File: src/rtl/qc_ldpc_sraa_encoder.sv
// Quasi-cyclic LDPC parity generator built from shift-register-add-accumulate slices.
// Each message bit XORs the current rotated generator row into the parity accumulator.
module qc_ldpc_sraa_encoder #(
  parameter int B     = 16,
  parameter int C     = 2,
  parameter int K_BLK = 3,
  localparam int CNT_W = (B > 1) ? $clog2(B) : 1,
  localparam int BLK_W = (K_BLK > 1) ? $clog2(K_BLK) : 1
) (
  input  logic             clk,
  input  logic             reset,
  input  logic             abort,
  input  logic             info_bit,
  input  logic             info_valid,
  output logic             info_ready,
  output logic [BLK_W-1:0] gen_row_addr,
  input  logic [C*B-1:0]   gen_row,
  output logic [C*B-1:0]   parity,
  output logic             parity_valid,
  input  logic             parity_ready
);

  // Handshakes: a transfer happens on a rising edge where valid and ready are both
  // high. info_ready and parity_valid depend only on state, never on the partner's
  // valid/ready, and parity holds stable for as long as parity_valid waits on ready.

  typedef enum logic [1:0] {
    LOAD  = 2'd0,
    ACCUM = 2'd1,
    DONE  = 2'd2
  } state_t;

  localparam logic [CNT_W-1:0] LAST_BIT = CNT_W'(B - 1);
  localparam logic [BLK_W-1:0] LAST_BLK = BLK_W'(K_BLK - 1);

  state_t             state, state_next;
  logic [BLK_W-1:0]   blk, blk_next;
  logic [CNT_W-1:0]   bit_cnt, bit_cnt_next;
  logic [C*B-1:0]     g, g_next;
  logic [C*B-1:0]     acc, acc_next;
  logic               accept;

  // Every B-bit segment rotates one place toward its MSB; the top bit wraps to bit 0.
  function automatic logic [C*B-1:0] rotate_segs(input logic [C*B-1:0] v);
    logic [C*B-1:0] r;
    r = '0;
    for (int s = 0; s < C; s++) begin
      for (int i = 0; i < B; i++) begin
        r[s*B + i] = v[s*B + ((i + B - 1) % B)];
      end
    end
    return r;
  endfunction

  assign info_ready   = (state == ACCUM);
  assign parity_valid = (state == DONE);
  assign gen_row_addr = blk;
  assign parity       = acc;
  assign accept       = info_valid && info_ready;

  always_ff @(posedge clk or posedge reset) begin
    if (reset) begin
      state   <= LOAD;
      blk     <= '0;
      bit_cnt <= '0;
      g       <= '0;
      acc     <= '0;
    end else begin
      state   <= state_next;
      blk     <= blk_next;
      bit_cnt <= bit_cnt_next;
      g       <= g_next;
      acc     <= acc_next;
    end
  end

  always_comb begin
    state_next   = state;
    blk_next     = blk;
    bit_cnt_next = bit_cnt;
    g_next       = g;
    acc_next     = acc;
    case (state)
      LOAD: begin
        g_next     = gen_row;
        state_next = ACCUM;
      end
      ACCUM: begin
        if (accept) begin
          if (info_bit) acc_next = acc ^ g;
          g_next = rotate_segs(g);
          if (bit_cnt == LAST_BIT) begin
            bit_cnt_next = '0;
            if (blk == LAST_BLK) begin
              blk_next   = '0;
              state_next = DONE;
            end else begin
              blk_next   = blk + BLK_W'(1);
              state_next = LOAD;
            end
          end else begin
            bit_cnt_next = bit_cnt + CNT_W'(1);
          end
        end
      end
      DONE: begin
        if (parity_ready) begin
          acc_next   = '0;
          state_next = LOAD;
        end
      end
      default: state_next = LOAD;
    endcase
    // abort wins over both the parity handshake and any accept in the same cycle.
    if (abort) begin
      state_next   = LOAD;
      blk_next     = '0;
      bit_cnt_next = '0;
      g_next       = '0;
      acc_next     = '0;
    end
  end

endmodule
File: config.mk
export PLATFORM = ihp-sg13g2
export DESIGN_NAME = qc_ldpc_sraa_encoder
export DESIGN_NICKNAME = d
export VERILOG_FILES = /design/src/rtl/qc_ldpc_sraa_encoder.sv
export SDC_FILE = /design/constraint.sdc
export NUM_CORES = 1
export LEC_CHECK = 0
export ABC_AREA = 1
export BUFFER_PORTS_ARGS = -buffer_cell sg13g2_buf_2
export CAP_MARGIN = 20
export CORE_MARGIN = 18
export CORE_UTILIZATION = 58
export CTS_CLUSTER_DIAMETER = 150
export DETAILED_ROUTE_END_ITERATION = 8
export GPL_TIMING_DRIVEN = 0
export PLACE_DENSITY_LB_ADDON = 0.08
export SLEW_MARGIN = 20
export SYNTH_ARGS = -nofsm -noshare
export SYNTH_HDL_FRONTEND = slang
export SYNTH_SLANG_ARGS = --single-unit
File: constraint.sdc
create_clock -name clk -period 3.6 [get_ports clk]
set_input_delay 0.18 -clock clk [delete_from_list [all_inputs] [get_ports clk]]
set_output_delay 0.18 -clock clk [all_outputs]
set_load 0.01 [all_outputs]
File: ihp-sg13g2_excerpts/config.mk
# Excerpt of ihp-sg13g2/config.mk
# A value set with ?= is a default, which the design's own settings replace.
export DONT_USE_CELLS += \
sg13g2_lgcp_1 \
sg13g2_sighold \
sg13g2_slgcp_1 \
sg13g2_dfrbp_2
export MIN_ROUTING_LAYER    ?= Metal2
export MAX_ROUTING_LAYER    ?= Metal5
File: ihp-sg13g2_excerpts/tech.lef
# Excerpt of ihp-sg13g2/lef/sg13g2_tech.lef
LAYER Metal2
  TYPE ROUTING ;
  DIRECTION VERTICAL ;
  PITCH 0.48 ;
  WIDTH 0.20 ;
END Metal2
LAYER Metal3
  TYPE ROUTING ;
  DIRECTION HORIZONTAL ;
  PITCH 0.42 ;
  WIDTH 0.20 ;
END Metal3
LAYER Metal4
  TYPE ROUTING ;
  DIRECTION VERTICAL ;
  PITCH 0.48 ;
  WIDTH 0.20 ;
END Metal4
LAYER Metal5
  TYPE ROUTING ;
  DIRECTION HORIZONTAL ;
  PITCH 0.42 ;
  WIDTH 0.20 ;
END Metal5
# Excerpt of ihp-sg13g2/lef/sg13g2_stdcell.lef
SITE CoreSite
  CLASS CORE ;
  SIZE 0.48 BY 3.78 ;
END CoreSite
File: ihp-sg13g2_excerpts/setRC.tcl
# Excerpt of ihp-sg13g2/setRC.tcl
# kohm/um and pF/um, for estimates until the routed wires are extracted.
set_layer_rc -layer Metal2 -resistance 2.53519E-03 -capacitance 1.69121E-04
set_layer_rc -layer Metal3 -resistance 1.54329E-03 -capacitance 1.82832E-04
set_layer_rc -layer Metal4 -resistance 6.31424E-04 -capacitance 1.66454E-04
set_layer_rc -layer Metal5 -resistance 6.84051E-04 -capacitance 8.57431E-05
set_wire_rc -signal -resistance 2.07259E-03 -capacitance 1.73072E-04
set_wire_rc -clock -resistance 2.48603E-03 -capacitance 1.44812E-04
File: ihp-sg13g2_excerpts/cells.lib
/* Excerpt of the cell library that the flow read, with its values unchanged. Cells: for some kinds
   of gate, the type with the most total area after synthesis (run 1). It also covers part of the
   worst setup path after synthesis (run 1). Some of that path's arcs have their delay table, in
   full. Other cells, attributes and tables are omitted. */
/* ihp-sg13g2/lib/sg13g2_stdcell_typ_1p20V_25C.lib */
library (sg13g2_stdcell_typ_1p20V_25C) {
  delay_model : table_lookup;
  capacitive_load_unit (1,pf);
  leakage_power_unit : "1pW";
  time_unit : "1ns";
  voltage_unit : "1V";
  nom_temperature : 25;
  nom_voltage : 1.2;
  operating_conditions (sg13g2_stdcell_typ_1p20V_25C) {
    process : 1;
    temperature : 25;
    voltage : 1.2;
  }
  lu_table_template (TIMING_DELAY_7x7ds1) {
    variable_1 : input_net_transition;
    variable_2 : total_output_net_capacitance;
  }
  cell (sg13g2_dfrbpq_1) {
    area : 48.9888;
    cell_leakage_power : 510.516;
    pin (Q) {
      direction : "output";
      function : "IQ";
      max_capacitance : 0.3;
    }
    pin (CLK) {
      direction : "input";
      capacitance : 0.00276968;
      rise_capacitance : 0.00296935;
      fall_capacitance : 0.00253673;
    }
    pin (D) {
      direction : "input";
      capacitance : 0.00141962;
      rise_capacitance : 0.00140953;
      fall_capacitance : 0.00142972;
    }
    pin (RESET_B) {
      direction : "input";
      capacitance : 0.00508666;
      rise_capacitance : 0.00509659;
      fall_capacitance : 0.00507838;
    }
    ff (IQ,IQN) {
      clear : "RESET_B'";
      clocked_on : "CLK";
      next_state : "D";
    }
  }
  cell (sg13g2_inv_4) {
    area : 10.8864;
    pin (Y) {
      direction : "output";
      function : "!(A)";
      max_capacitance : 1.2;
      timing () {
        related_pin : "A";
        timing_sense : negative_unate;
        timing_type : combinational;
        cell_fall (TIMING_DELAY_7x7ds1) {
          index_1 ("0.0186, 0.0966, 0.174, 0.3294, 0.6408, 1.263, 2.5074");
          index_2 ("0.001, 0.0936, 0.156, 0.2592, 0.432, 0.72, 1.2");
          values ( \
            "0.0162646, 0.0721143, 0.106943, 0.164463, 0.260761, 0.421334, 0.688736", \
            "0.0319803, 0.117677, 0.155566, 0.214491, 0.310953, 0.471342, 0.73874", \
            "0.0399339, 0.151627, 0.196367, 0.260684, 0.359729, 0.520436, 0.787565", \
            "0.0498548, 0.202455, 0.260076, 0.338028, 0.4494, 0.616963, 0.884761", \
            "0.0632911, 0.277363, 0.355427, 0.458509, 0.59727, 0.791468, 1.07765", \
            "0.0809626, 0.381209, 0.492814, 0.63427, 0.822692, 1.06998, 1.41155", \
            "0.10351, 0.516585, 0.67809, 0.883321, 1.14304, 1.48649, 1.93155" \
          );
        }
      }
    }
    pin (A) {
      direction : "input";
      capacitance : 0.0112211;
      rise_capacitance : 0.0114223;
      fall_capacitance : 0.0110198;
    }
  }
  cell (sg13g2_nand2_1) {
    area : 7.2576;
    cell_leakage_power : 81.2456;
    pin (Y) {
      direction : "output";
      function : "!(A*B)";
      max_capacitance : 0.3;
    }
    pin (A) {
      direction : "input";
      capacitance : 0.00288593;
      rise_capacitance : 0.00292764;
      fall_capacitance : 0.00284422;
    }
    pin (B) {
      direction : "input";
      capacitance : 0.00297812;
      rise_capacitance : 0.00309603;
      fall_capacitance : 0.0028602;
    }
  }
  cell (sg13g2_nand2_2) {
    area : 10.8864;
    pin (Y) {
      direction : "output";
      function : "!(A*B)";
      max_capacitance : 0.6;
      timing () {
        related_pin : "A";
        timing_sense : negative_unate;
        timing_type : combinational;
        cell_rise (TIMING_DELAY_7x7ds1) {
          index_1 ("0.0186, 0.0966, 0.174, 0.3294, 0.6408, 1.263, 2.5074");
          index_2 ("0.001, 0.0468, 0.078, 0.1296, 0.216, 0.36, 0.6");
          values ( \
            "0.0204448, 0.0866931, 0.130066, 0.201709, 0.321519, 0.521535, 0.854174", \
            "0.0389719, 0.129352, 0.17423, 0.246253, 0.366263, 0.566894, 0.898911", \
            "0.0479238, 0.162963, 0.213153, 0.287989, 0.408361, 0.608127, 0.94122", \
            "0.0586559, 0.215349, 0.278572, 0.365618, 0.493871, 0.696396, 1.0294", \
            "0.0700427, 0.290943, 0.376267, 0.490198, 0.644725, 0.866484, 1.20814", \
            "0.0791267, 0.387389, 0.510154, 0.665455, 0.870482, 1.14542, 1.53377", \
            "0.0791996, 0.503868, 0.678895, 0.90381, 1.19155, 1.56492, 2.05927" \
          );
        }
      }
    }
    pin (A) {
      direction : "input";
      capacitance : 0.00559162;
      rise_capacitance : 0.00568422;
      fall_capacitance : 0.00549903;
    }
    pin (B) {
      direction : "input";
      capacitance : 0.00571313;
      rise_capacitance : 0.00595231;
      fall_capacitance : 0.00547395;
    }
  }
  cell (sg13g2_nor2_1) {
    area : 7.2576;
    cell_leakage_power : 82.9235;
    pin (Y) {
      direction : "output";
      function : "!(A+B)";
      max_capacitance : 0.3;
    }
    pin (A) {
      direction : "input";
      capacitance : 0.00304068;
      rise_capacitance : 0.00301218;
      fall_capacitance : 0.00306918;
    }
    pin (B) {
      direction : "input";
      capacitance : 0.00291906;
      rise_capacitance : 0.00299277;
      fall_capacitance : 0.00284534;
    }
  }
  cell (sg13g2_nor2_2) {
    area : 10.8864;
    pin (Y) {
      direction : "output";
      function : "!(A+B)";
      max_capacitance : 0.3;
      timing () {
        related_pin : "B";
        timing_sense : negative_unate;
        timing_type : combinational;
        cell_rise (TIMING_DELAY_7x7ds1) {
          index_1 ("0.0186, 0.0966, 0.174, 0.3294, 0.6408, 1.263, 2.5074");
          index_2 ("0.001, 0.0234, 0.039, 0.0648, 0.108, 0.18, 0.3");
          values ( \
            "0.0310609, 0.0993172, 0.144975, 0.219761, 0.344584, 0.552478, 0.899323", \
            "0.0515849, 0.133242, 0.179925, 0.255235, 0.380412, 0.588677, 0.935714", \
            "0.062146, 0.161613, 0.212425, 0.289809, 0.415365, 0.623506, 0.970105", \
            "0.0767924, 0.204997, 0.266687, 0.354271, 0.486423, 0.696637, 1.04305", \
            "0.0960221, 0.26652, 0.346924, 0.456857, 0.612191, 0.839146, 1.19266", \
            "0.121341, 0.34647, 0.454533, 0.599503, 0.797765, 1.07213, 1.46405", \
            "0.153764, 0.45101, 0.594452, 0.790402, 1.05603, 1.41106, 1.90204" \
          );
        }
      }
    }
    pin (A) {
      direction : "input";
      capacitance : 0.00580332;
      rise_capacitance : 0.0057576;
      fall_capacitance : 0.00584904;
    }
    pin (B) {
      direction : "input";
      capacitance : 0.00560432;
      rise_capacitance : 0.00575112;
      fall_capacitance : 0.00545751;
    }
  }
  cell (sg13g2_xnor2_1) {
    area : 14.5152;
    cell_leakage_power : 194.767;
    pin (Y) {
      direction : "output";
      function : "!(A^B)";
      max_capacitance : 0.3;
    }
    pin (A) {
      direction : "input";
      capacitance : 0.00562179;
      rise_capacitance : 0.00565498;
      fall_capacitance : 0.0055886;
    }
    pin (B) {
      direction : "input";
      capacitance : 0.00508831;
      rise_capacitance : 0.00510961;
      fall_capacitance : 0.00506701;
    }
  }
}
# --- Word-level counts from Yosys, hierarchy flattened ---
# Index checks and enable logic that the tools add are counted.
word_totals:
  input_bits: 38
  reg_bits: 72
op_classes:
  n_reduce_logical: 12
  n_addsub: 2
  eq_ne: 8
  n_bitwise: 1
  n_mux: 23
ops:
  columns: ["op", "count"]
  rows:
  - ["$mux 32", 6]
  - ["$pmux 32 s2", 2]
  - ["$xor 32x32->32", 1]
  - ["$mux 2", 10]
  - ["$mux 4", 4]
  - ["$ne 3x2->1 const B", 3]
  - ["$pmux 2 s3", 1]
  - ["$reduce_and 3->1", 2]
  - ["$reduce_bool 2->1", 3]
  - ["$reduce_bool 3->1", 2]
  - ["$add 4x1->4 const B", 1]
  - ["$eq 2x2->1 const B", 2]
  - ["$eq 4x4->1 const B", 1]
  - ["$reduce_and 2->1", 2]
  - ["$reduce_and 4->1", 1]
  - ["$ne 3x3->1 const B", 1]
  - ["$add 2x1->2 const B", 1]
  - ["$eq 2x1->1 const B", 1]
  - ["$logic_not 2->1", 1]
  - ["$logic_and 1x1->1", 1]

# --- Longest topological paths before layout ---
# Gate-level depths: netlist (run 1).
logic_depth:
  ltp_word: 6
  mapped_depth: 9
  ltp_nobuf: 7

# --- Least setup slack after synthesis (run 1) ---
# No wires, ideal clock.
synth_path:
  kind: "flip-flop to flip-flop"
  start: "register state[0]"
  end: "register acc[0], in the netlist parity[0]"
  setup_time_ns: 0.119
  setup_slack_ns: 2.662
  required_ns: 3.481
  stages_incl_launch_ff: 10
  arrival_time_ns: 0.819
  period_less_slack_ns: 0.938
  path_cell_list: "dfrbpq_1 -> inv_4 -> nor2_2 -> nand2_1 -> nand2b_2 -> buf_8 -> nand2_2 -> buf_8 -> nand2_2 -> nand2_1"
synth_between:
  elab_chain_cells: 4
  word_cells_on_any_way: 10
  cone_classes: "eq/ne (5); mux (2); reduce/logical (3)"
synth_lines:
  columns: ["item", "line", "text"]
  rows:
  - ["from (decl)", "36", "state_t state, state_next;"]
  - ["from (signal assigned)", "69", "state <= state_next;"]
  - ["$eq 2x1->1 (*)", "55", "assign info_ready = (state == ACCUM);"]
  - ["via info_ready", "15", "output logic info_ready,"]
  - ["$logic_and 1x1->1", "59", "assign accept = info_valid && info_ready;"]
  - ["$ne 3x2->1 (no source line)", null, null]
  - ["$reduce_and 4->1 (no source line)", null, null]
  - ["to (signal assigned)", "73", "acc <= acc_next;"]
  - ["to (decl)", "40", "logic [C*B-1:0] acc, acc_next;"]
# The timed path passes the listed nets; every way through them passes the cells marked *.
# A chain may end at the register's enable or synchronous reset.

# --- Worst setup path in the final report (run 1) ---
layout_path:
  start: "register state[0]"
  end: "register acc[16], in the netlist parity[16]"
layout_between:
  elab_chain_cells: 4
  word_cells_on_any_way: 10
  cone_classes: "eq/ne (5); mux (2); reduce/logical (3)"
layout_lines:
  columns: ["item", "line"]
  rows:
  - ["$eq 2x1->1", "55, 83"]
  - ["$logic_and 1x1->1", "59"]
  - ["$ne 3x2->1 (no source line)", null]
  - ["$reduce_and 4->1 (no source line)", null]
# Several ways; a longest one is shown, not always the timed one.

# --- The excerpt's cells in the synthesized netlist (run 1) ---
synth_cells_by_type:
  columns: ["lib_cell", "count", "total_area_um2"]
  rows:
  - ["dfrbpq_1", 72, 3527.2]
  - ["nand2_1", 181, 1313.6]
  - ["xnor2_1", 32, 464.5]
  - ["nand2_2", 36, 391.9]
  - ["nor2_1", 40, 290.3]
  - ["inv_4", 3, 32.7]
  - ["nor2_2", 3, 32.7]
  - ["types not in the excerpt (13)", 148, 1304.6]
  - ["all cells", 515, 7357.4]

# --- Worst setup path after synthesis (run 1), arc by arc ---
# No wires, ideal clock.
synth_launch:
  kind: "flip-flop to flip-flop"
  launch_clk_at_ns: 0.0000
synth_path_arcs:
  columns: ["lib_cell", "pins", "edge_in_out", "input_transition_ns", "output_load_pF", "arc_delay_ns", "t_out_ns"]
  rows:
  - ["dfrbpq_1", "CLK to Q", "rise to rise", 0.0000, 0.0205, 0.2040, 0.2040]
  - ["inv_4", "A to Y", "rise to fall", 0.0919, 0.0138, 0.0426, 0.2466]
  - ["nor2_2", "B to Y", "fall to rise", 0.0290, 0.0216, 0.0982, 0.3448]
  - ["nand2_1", "A to Y", "rise to fall", 0.1078, 0.0055, 0.0782, 0.4230]
  - ["nand2b_2", "B to Y", "fall to rise", 0.0589, 0.0087, 0.0430, 0.4660]
  - ["buf_8", "A to X", "rise to rise", 0.0365, 0.0195, 0.0718, 0.5378]
  - ["nand2_2", "A to Y", "rise to fall", 0.0241, 0.0310, 0.0961, 0.6339]
  - ["buf_8", "A to X", "fall to fall", 0.1024, 0.0550, 0.1214, 0.7553]
  - ["nand2_2", "A to Y", "fall to rise", 0.0384, 0.0029, 0.0282, 0.7835]
  - ["nand2_1", "A to Y", "rise to fall", 0.0300, 0.0014, 0.0354, 0.8189]
synth_path_end:
  arrival_time_ns: 0.8189
  required_ns: 3.4810
  setup_slack_ns: 2.6621

==> flow_metrics.env, run 1 <==
export IMPL_status="finished, violations left"
export IMPL_violations="max-fanout violations"
export IMPL_post_route_period_util_pct=38.1
export IMPL_drtAntennaViolNets=0
export IMPL_vias_per_cell=5.40
export IMPL_cap_violations=0
export IMPL_yosysMostFrequentCell="nand2_1"
export IMPL_cts_setup_buffers=0
export IMPL_clk_pin_slew_ns=0.03
export IMPL_dp_hpwl_um=11100
export IMPL_antenna_cells=0
export IMPL_hold_slack_ns=0.0463
export IMPL_crit_type="reg -> reg"
export IMPL_period_minus_slack_ns=1.37
export IMPL_yosysSeqAreaShare_pct=47.9
export IMPL_coreArea_mm2=0.0123
export IMPL_syn_area_per_cell_um2=14.3
export IMPL_grt_pass1_wl_um=23000
export IMPL_synth_fp_nets=553
export IMPL_nets=682
export IMPL_synth_top_cells_by_area="dfrbpq_1, nand2_1, xnor2_1, nand2_2, nand3_1"
export IMPL_startpoint="state[0]"
export IMPL_route_metal4_wl_um=310
export IMPL_finalHoldViolCount=0
export IMPL_portBuffers=73
export IMPL_fillCellCount=613
export IMPL_cts_buffers=17
export IMPL_rsz0062_at_grt="no"
export IMPL_yosysUniqueCellTypes=20
export IMPL_dieArea_mm2=0.0221
export IMPL_slowest_stage="dfrbpq_1"
export IMPL_min_delay_path_class="in -> reg"
export IMPL_p_sw_uw=508
export IMPL_clkLatencyLatePin_ns=0.33
export IMPL_leakage_nw=273
export IMPL_netlist_top_cells_count="nand2_1, dfrbpq_1, nor2_1"
export IMPL_worst_path_most_repeated_cell="nand2_2"
export IMPL_synth_area_mm2=0.00736
export IMPL_cpPeakStageDelay_ns=0.23
export IMPL_metal3WireLength_um=6020
export IMPL_tritoncts="done"
export IMPL_pre_cts_slack_ns=2.06
export IMPL_cts_max_level=4
export IMPL_r2r_slack_ns=2.23
export IMPL_cts_hold_fix_buffers=0
export IMPL_synth_top_area_share_pct=47.9
export IMPL_fin_tns_setup_ns=0
export IMPL_place_area_mm2=0.00829
export IMPL_start_util_pct=59.8
export IMPL_die_h_um=149
export IMPL_grt_max_degree=17
export IMPL_post_route_util_pct=70.9
export IMPL_setup_violations=0
export IMPL_relSlewSlack_pct=89.9
export IMPL_drt_iter0_markers=175
export IMPL_fin_cells=650
export IMPL_vdd_drop_max_v=0.00587
export IMPL_grt_antenna_before_repair=0
export IMPL_internal_power_mw=1.79
export IMPL_cp_max_fo=8
export IMPL_yosys_warnings=1
export IMPL_metal2_length_um=7860
export IMPL_route_vias_total=3510
export IMPL_root_buffer="buf_4"
export IMPL_crit_end="parity[16]"
export IMPL_pwr_share_clk_pct=24.6
export IMPL_yosys_register_bits=72
export IMPL_power_density_mw_per_mm2=263
export IMPL_worst_pin_slew_ns=0.254
export IMPL_gp_congestion=0.501
export IMPL_cp_data_arrival_time_ns=1.59
export IMPL_layout_drive_gt1_share_pct=24.5
export IMPL_crit_chain="inv_4 > nand2_2 > nand2_2 > nand2b_2 > buf_8 > nand2_2 > buf_8 > buf_1 > nand2_2 > nand2_1"
export IMPL_routed_wl_um=14200
export IMPL_drc=0
export IMPL_p_comb_share_pct=16.8
export IMPL_worst_slack_ns=2.23
export IMPL_dpl_cell_count=625
export IMPL_rows=29
export IMPL_maxSlewViolCount=0
export IMPL_gr_total_overflow=0
export IMPL_max_freq_ghz=0.728
export IMPL_synthCells=515
export IMPL_io_pins=74
export IMPL_cts_resized=0
export IMPL_p_seq_share_pct=58.7
export IMPL_ys_flop_type="dfrbpq_1"
export IMPL_die_w_um=149
export IMPL_reg2reg_depth=10
export IMPL_track_usage_pct=9.33
export IMPL_power_mw=2.29
export IMPL_grt_pass1_vias=3661
export IMPL_post_synth_top_area_cell="dfrbpq_1"
export IMPL_cp_data_required_time_ns=3.81
export IMPL_dr_pass1_iters=5
export IMPL_rr_endpoint="parity[16]"
export IMPL_wl_per_cell_um=21.8
export IMPL_worst_setup_path_start_kind="flip-flop"
export IMPL_cts_buffer_depth=2
export IMPL_tap_cells=0
export IMPL_clock_skew_ns=0.00355
export IMPL_syn2layout_area_growth_pct=18.6
export IMPL_r2r_start="state[0]"
export IMPL_final_cell_area_mm2=0.00872
export IMPL_netSwitchingFraction_pct=22.1
export IMPL_drv_fanout=1
export IMPL_cts_sinks=72
export IMPL_end_kind="flip-flop"
==> how the worst min path moves through the flow <==
stage | startpoint | cells after the start | slack, ns | end
floorplan | bit_cnt[2] | 2 | 0.26 | bit_cnt[2]
global placement | bit_cnt[2] | 2 | 0.27 | bit_cnt[2]
detailed placement | bit_cnt[2] | 2 | 0.28 | bit_cnt[2]
CTS | info_valid | 3 | 0.03 | bit_cnt[0]
global route | info_valid | 3 | 0.02 | bit_cnt[0]
finish | info_valid | 3 | 0.05 | bit_cnt[0]
==> flip-flops by register name, summed over array words and instances, names as in the netlist <==
register / flops
g: 32
gen_row_addr: 2
state: 2
bit_cnt: 4
parity: 32
==> cells in the final DEF (no fill, tap or decap) <==
cell type  synthesis  layout
a21oi_1            5       5
buf_1              3      40
buf_2             15      88
buf_4              7       8
buf_8              4      20
dfrbpq_1          72      72
inv_1             38      46
inv_4              3       3
nand2_1          181     181
nand2_2           36      36
nand2b_1           2       2
nand2b_2           1       1
nand3_1           35      35
nand3b_1           1       1
nor2_1            40      40
nor2_2             3       3
nor2b_1            4       4
nor3_1             1       1
o21ai_1           32      32
xnor2_1           32      32
==> power groups by stage <==
stage	clock, mW	sequential [mW]	combinational (mW)
after global routing	0.609	1.36	0.435
after global placement	0	1.36	0.361
after detailed placement	0	1.36	0.385
after floorplan	0	1.36	0.234
final	0.564	1.35	0.385
after CTS	0.570	1.35	0.389
==> area by class of cell <==
| cell class | count | area, um^2 | area share, % |
|---|---|---|---|
| Sequential cell | 72 | 3530 | 40.4 |
| Buffer | 29 | 354 | 4.06 |
| Inverter | 41 | 240 | 2.75 |
| Clock buffer | 17 | 392 | 4.49 |
| Timing Repair Buffer | 110 | 931 | 10.7 |
| Clock inverter | 8 | 43.5 | 0.499 |
| Multi-Input combinational cell | 373 | 3240 | 37.1 |
==> cell families after synthesis <==
logic type / Yosys count / synth area share [%]
XOR/XNOR: 32 / 6.31
AND/OR/NAND/NOR: 304 / 33.1
flip-flops: 72 / 47.9
AO/OA/AOI/OAI: 37 / 4.56
buffers and inverters: 70 / 8.06
==> critical path, delay by kind of cell (launching register included) <==
family / cells / cell delay (ns)
buf+inv: 4 / 0.46
flops: 1 / 0.23
simple gates: 6 / 0.54
==> layer usage <==
metal / part of all wire, % / global-route usage, %
Metal5: 0.035 / 0
Metal2: 55 / 24.8
Metal3: 42 / 13.8
Metal4: 2.2 / 0
(Power assumes the default switching activity.)
==> inputs of run 2 (changes only) <==
--- a/config.mk
+++ b/config.mk
@@ -5,11 +5,11 @@
 export SDC_FILE = /design/constraint.sdc
 export NUM_CORES = 1
 export LEC_CHECK = 0
-export ABC_AREA = 1
+export ABC_AREA = 0
 export BUFFER_PORTS_ARGS = -buffer_cell sg13g2_buf_2
 export CAP_MARGIN = 20
 export CORE_MARGIN = 18
-export CORE_UTILIZATION = 58
+export CORE_UTILIZATION = 53
 export CTS_CLUSTER_DIAMETER = 150
 export DETAILED_ROUTE_END_ITERATION = 8
 export GPL_TIMING_DRIVEN = 0
==> constraint.sdc (replaced) <==
create_clock -name clk -period 1.2 [get_ports clk]
set_input_delay 0.06 -clock clk [delete_from_list [all_inputs] [get_ports clk]]
set_output_delay 0.06 -clock clk [all_outputs]
set_load 0.01 [all_outputs]
==> run 2 against run 1 <==
  * The flow still finishes with violations (max-fanout violations)
  * Global-route usage rose by 1.1 points
  * Synthesized cell count down 5.2%
  * Non-clock buffer count rose by 53
  * Routed wire length rose by 42%
  * Largest power group unchanged
  * Core utilization decreased by 4.8 points
  * Register-to-register slack worse by 2.2 ns
==> flow_metrics.env, run 2 <==
export IMPL_cp_data_arrival_time_ns=1.34
export IMPL_yosys_warnings=1
export IMPL_cts_buffers=17
export IMPL_violations="max-fanout violations"
export IMPL_ys_flop_type="dfrbpq_1"
export IMPL_dieArea_mm2=0.0269
export IMPL_yosysMostFrequentCell="dfrbpq_1"
export IMPL_syn_area_per_cell_um2=17.8
export IMPL_cap_violations=0
export IMPL_synth_fp_nets=526
export IMPL_end_kind="flip-flop"
export IMPL_worst_setup_path_start_kind="flip-flop"
export IMPL_min_delay_path_class="in -> reg"
export IMPL_grt_pass1_vias=4546
export IMPL_cts_max_level=4
export IMPL_max_freq_ghz=0.886
export IMPL_tap_cells=0
export IMPL_crit_type="reg -> reg"
export IMPL_routed_wl_um=20100
export IMPL_root_buffer="buf_4"
export IMPL_power_mw=6.20
export IMPL_mostFrequentLayoutCell="buf_2"
export IMPL_layout_drive_gt1_share_pct=24.7
export IMPL_die_h_um=164
export IMPL_route_vias_total=4376
export IMPL_vias_per_cell=6.67
export IMPL_io_pins=74
export IMPL_drv_fanout=1
export IMPL_portBuffers=71
export IMPL_finalHoldViolCount=0
export IMPL_yosysSeqAreaShare_pct=40.6
export IMPL_cp_data_required_time_ns=1.41
export IMPL_clkLatencyLatePin_ns=0.34
export IMPL_power_density_mw_per_mm2=590
export IMPL_drtAntennaViolNets=0
export IMPL_cts_buffer_depth=2
export IMPL_dr_pass1_iters=4
export IMPL_wl_per_cell_um=30.6
export IMPL_coreArea_mm2=0.0159
export IMPL_post_route_period_util_pct=94.1
export IMPL_nets=688
export IMPL_post_synth_top_area_cell="dfrbpq_1"
export IMPL_period_minus_slack_ns=1.13
export IMPL_dp_hpwl_um=15300
export IMPL_drc=0
export IMPL_synth_top_cells_by_area="dfrbpq_1, mux2_1, nor2b_1, a221oi_1, nand4_1"
export IMPL_tritoncts="done"
export IMPL_die_w_um=164
export IMPL_vdd_drop_max_v=0.0118
export IMPL_gr_total_overflow=0
export IMPL_synth_top_area_share_pct=40.6
export IMPL_worst_pin_slew_ns=0.260
export IMPL_grt_pass1_wl_um=31700
export IMPL_syn2layout_area_growth_pct=21.1
export IMPL_antenna_cells=0
export IMPL_clk_pin_slew_ns=0.04
export IMPL_fillCellCount=811
export IMPL_relSlewSlack_pct=89.6
export IMPL_cp_max_fo=8
export IMPL_yosys_register_bits=72
export IMPL_track_usage_pct=10.5
export IMPL_grt_antenna_before_repair=0
export IMPL_gp_congestion=0.481
export IMPL_status="finished, violations left"
export IMPL_leakage_nw=413
export IMPL_setup_violations=0
export IMPL_clock_skew_ns=0.00342
export IMPL_yosysUniqueCellTypes=28
export IMPL_synthCells=488
export IMPL_final_cell_mix="buf_2, dfrbpq_1, nor2b_1"
export IMPL_maxSlewViolCount=0
export IMPL_fin_tns_setup_ns=0
export IMPL_cts_sinks=72
export IMPL_drt_iter0_markers=268
export IMPL_start_util_pct=54.5
export IMPL_netlist_top_cells_count="dfrbpq_1, nor2b_1, mux2_1"
export IMPL_rows=33
export IMPL_synth_area_mm2=0.00868
export IMPL_grt_max_degree=17
-- run 2: cell count changes after synthesis, moves of 31 or more --
| cell | delta |
|---|---|
| nor2_1 | -33 |
| nand3_1 | -33 |
| nand4_1 | +38 |
| nand2_1 | -179 |
| nand2_2 | -36 |
| nor2b_1 | +64 |
| mux2_1 | +65 |
| a221oi_1 | +32 |
| nand3b_1 | +31 |
| xnor2_1 | -31 |
| nand2b_1 | +31 |
-- run 2: through the flow --
step	hold slack [ns]	instance area [um^2]	instances	utilization (%)	setup slack, ns
after floorplan	0.217	8680	488	-	0.305
after global placement	0.295	9330	559	58.6	-0.0822
after detailed placement	0.310	9750	617	61.2	-0.323
after CTS	0.0225	10300	647	64.9	0.0116
after global routing	0.0199	10500	656	66.0	-0.00600
final	0.0316	10500	656	66.0	0.0712
-- run 2: cell type report --
type	count	area, um^2	share of cell area, %
Sequential cell	72	3530	33.6
Timing Repair Buffer	143	1370	13.0
Inverter	38	232	2.21
Clock inverter	8	43.5	0.414
Clock buffer	17	392	3.73
Buffer	49	851	8.09
Multi-Input combinational cell	329	4100	38.9
-- run 2: power by group --
group          total [mW]  switching, mW  internal [mW]
Clock                1.75          0.724           1.03
Combinational       0.851          0.385          0.465
Sequential           3.60          0.105           3.50
Total                6.20           1.21           4.99
-- run 2: what timing repair did --
item,in CTS,in global routing
hold endpoints to repair,2,0
gates resized for setup,16,13
setup buffers,3,9
setup endpoints to repair,53,41
hold buffers,2,0
-- run 2: per-layer routing --
metal / GRT usage, % / routed length, um
Metal5: 0 / 31
Metal4: 0.240 / 728
Metal3: 16.0 / 8880
Metal2: 26.9 / 10400
-- run 2: final timing paths --
| path | start | slack (ns) | cells past startpoint | to |
|---|---|---|---|---|
| setup reg to reg | state[0] | 0.07 | 7 | parity[29] |
| hold / removal | info_bit | 0.03 | 4 | parity[1] |
| max in group asynchronous | reset | 0.46 | 5 | parity[25] |
| hold reg to reg | g[29] | 0.33 | 1 | g[29] |
| setup / recovery | state[0] | 0.07 | 7 | parity[29] |
| min in group asynchronous | reset | 0.13 | 3 | parity[7] |
-- run 2: cells by family after synthesis --
| kind of cell | synth area share, % |
|---|---|
| buf+inv | 12.2 |
| mux | 13.6 |
| xor+xnor | 0.167 |
| compound gates | 6.29 |
| simple gates | 27.1 |
| flops | 40.6 |
-- run 2: worst max-delay path: stages, from the launching register on --
cell	delay, ns
dfrbpq_2	0.20
nand2b_2	0.12
buf_8	0.10
inv_8	0.04
buf_4	0.09
buf_1	0.19
a221oi_1	0.15
nand3b_1	0.13
==> inputs of run 3 (changes only) <==
--- a/config.mk
+++ b/config.mk
@@ -6,7 +6,7 @@
 export NUM_CORES = 1
 export LEC_CHECK = 0
 export ABC_AREA = 0
-export BUFFER_PORTS_ARGS = -buffer_cell sg13g2_buf_2
+export BUFFER_PORTS_ARGS = -buffer_cell sg13g2_buf_1
 export CAP_MARGIN = 20
 export CORE_MARGIN = 18
 export CORE_UTILIZATION = 53
==> run 3 against run 2 <==
  * The run still ends with max-fanout violations unresolved
  * Total power fell by 1.4%
  * Critical endpoint is now info_ready
  * Via count decreased by 4.0%
  * Sequential power about the same
  * Die area stayed put
  * Highest routed layer unchanged
  * Largest cell class unchanged
  * Hold slack better by 0.0038 ns
  * Routed wire length fell by 3.6%
==> flow_metrics.env, run 3 (same netlist as run 2, synthesis figures left out) <==
export IMPL_die_w_um=164
export IMPL_grt_antenna_before_repair=0
export IMPL_gp_congestion=0.481
export IMPL_grt_max_degree=17
export IMPL_wl_per_cell_um=29.6
export IMPL_cp_max_fo=7
export IMPL_rows=33
export IMPL_final_cell_mix="buf_1, dfrbpq_1, nor2b_1"
export IMPL_io_pins=74
export IMPL_die_h_um=164
export IMPL_clk_pin_slew_ns=0.03
export IMPL_min_delay_path_class="in -> reg"
export IMPL_dp_hpwl_um=15200
export IMPL_portBuffers=71
export IMPL_period_minus_slack_ns=1.14
export IMPL_mostFrequentLayoutCell="buf_1"
export IMPL_cp_data_required_time_ns=1.14
export IMPL_drc=0
export IMPL_track_usage_pct=10.2
export IMPL_status="finished, violations left"
export IMPL_clock_skew_ns=0.00315
export IMPL_r2r_slack_ns=0.06
export IMPL_layout_drive_gt1_share_pct=13.9
export IMPL_grt_pass1_vias=4428
export IMPL_route_vias_total=4200
export IMPL_fillCellCount=809
export IMPL_tritoncts="done"
export IMPL_cts_buffer_depth=2
export IMPL_finalHoldViolCount=0
export IMPL_coreArea_mm2=0.0159
export IMPL_crit_type="reg -> out"
export IMPL_root_buffer="buf_4"
export IMPL_vdd_drop_max_v=0.00882
export IMPL_start_util_pct=54.5
export IMPL_setup_violations=0
export IMPL_drv_fanout=1
export IMPL_nets=686
export IMPL_cp_data_arrival_time_ns=1.08
export IMPL_rsz0062_at_grt="yes"
export IMPL_violations="max-fanout violations"
export IMPL_grt_pass1_wl_um=30400
export IMPL_worst_setup_path_start_kind="flip-flop"
export IMPL_worst_pin_slew_ns=0.258
export IMPL_post_route_period_util_pct=95.4
export IMPL_relSlewSlack_pct=89.7
export IMPL_cts_max_level=4
export IMPL_final_cell_area_mm2=0.0104
export IMPL_place_area_mm2=0.00963
export IMPL_drtAntennaViolNets=0
export IMPL_end_kind="primary output"
export IMPL_gr_total_overflow=0
export IMPL_clkLatencyLatePin_ns=0.34
export IMPL_drt_iter0_markers=357
export IMPL_antenna_cells=0
export IMPL_power_density_mw_per_mm2=590
export IMPL_fin_tns_setup_ns=0
export IMPL_cap_violations=0
export IMPL_leakage_nw=420
export IMPL_maxSlewViolCount=0
export IMPL_tap_cells=0
export IMPL_cts_buffers=17
export IMPL_routed_wl_um=19400
export IMPL_vias_per_cell=6.42
export IMPL_cts_sinks=72
export IMPL_dieArea_mm2=0.0269
export IMPL_dr_pass1_iters=4
export IMPL_syn2layout_area_growth_pct=19.4
export IMPL_max_freq_ghz=0.874
==> run 3: changes by cell type in the layout (fill, tap and decap cells not counted) <==
cell           previous run  this run
buf_2                   102        31
dlygate4sd3_1             2         1
buf_1                    53       123
==> run 3: final timing paths <==
| path | from | cells after the start | endpoint |
|---|---|---|---|
| min in group asynchronous | reset | 3 | parity[28] |
| hold / removal | info_valid | 4 | state[0] |
| setup / recovery | state[1] | 7 | info_ready |
| hold reg to reg | g[9] | 1 | g[9] |
| max in group asynchronous | reset | 6 | g[9] |
| setup reg to reg | state[1] | 7 | g[15] |
==> run 3: layout make-up <==
type / count / area, um^2 / area share (%)
inverters: 38 / 232 / 2.24
multi-input cells: 329 / 4100 / 39.5
flip-flops and latches: 72 / 3530 / 34.1
clock buffers: 17 / 392 / 3.78
plain buffers: 49 / 851 / 8.21
repair buffers: 141 / 1220 / 11.7
clock inverters: 8 / 43.5 / 0.420
==> run 3: through the flow <==
stage | std cells | hold WS (ns) | utilization (%) | setup WS [ns] | power (mW)
floorplan | 488 | 0.217 | - | 0.305 | 4.13
global placement | 559 | 0.296 | 57.8 | -0.0861 | 4.35
detailed placement | 618 | 0.316 | 60.4 | -0.355 | 4.40
CTS | 647 | 0.0137 | 64.3 | 0.00138 | 6.13
global route | 654 | 0.0291 | 65.1 | -0.0211 | 6.34
finish | 654 | 0.0354 | 65.1 | 0.0552 | 6.12
==> run 3: critical path, stage by stage, from the launching register on <==
cell and delay (ns):
dfrbpq_2 0.20, nand2b_2 0.13, inv_4 0.07, buf_16 0.08, buf_16 0.07, buf_16 0.07, buf_16 0.07, buf_16 0.06
==> run 3: timing repair <==
action | CTS | global route
resized for setup | 20 | 9
setup buffers | 3 | 7
hold buffers | 1 | 0
endpoints found under the hold margin | 1 | 0
endpoints found under the setup margin | 49 | 30
==> run 3: power by group <==
group	total (mW)	switching, mW	internal [mW]
registers	3.60	0.101	3.50
logic	0.812	0.379	0.433
clock network	1.70	0.677	1.02
total	6.12	1.16	4.96
==> run 3: layer usage <==
layer | global-route usage (%) | wire length [um]
Metal5 | 0 | 13
Metal4 | 0.120 | 838
Metal3 | 15.7 | 8570
Metal2 | 25.9 | 9950
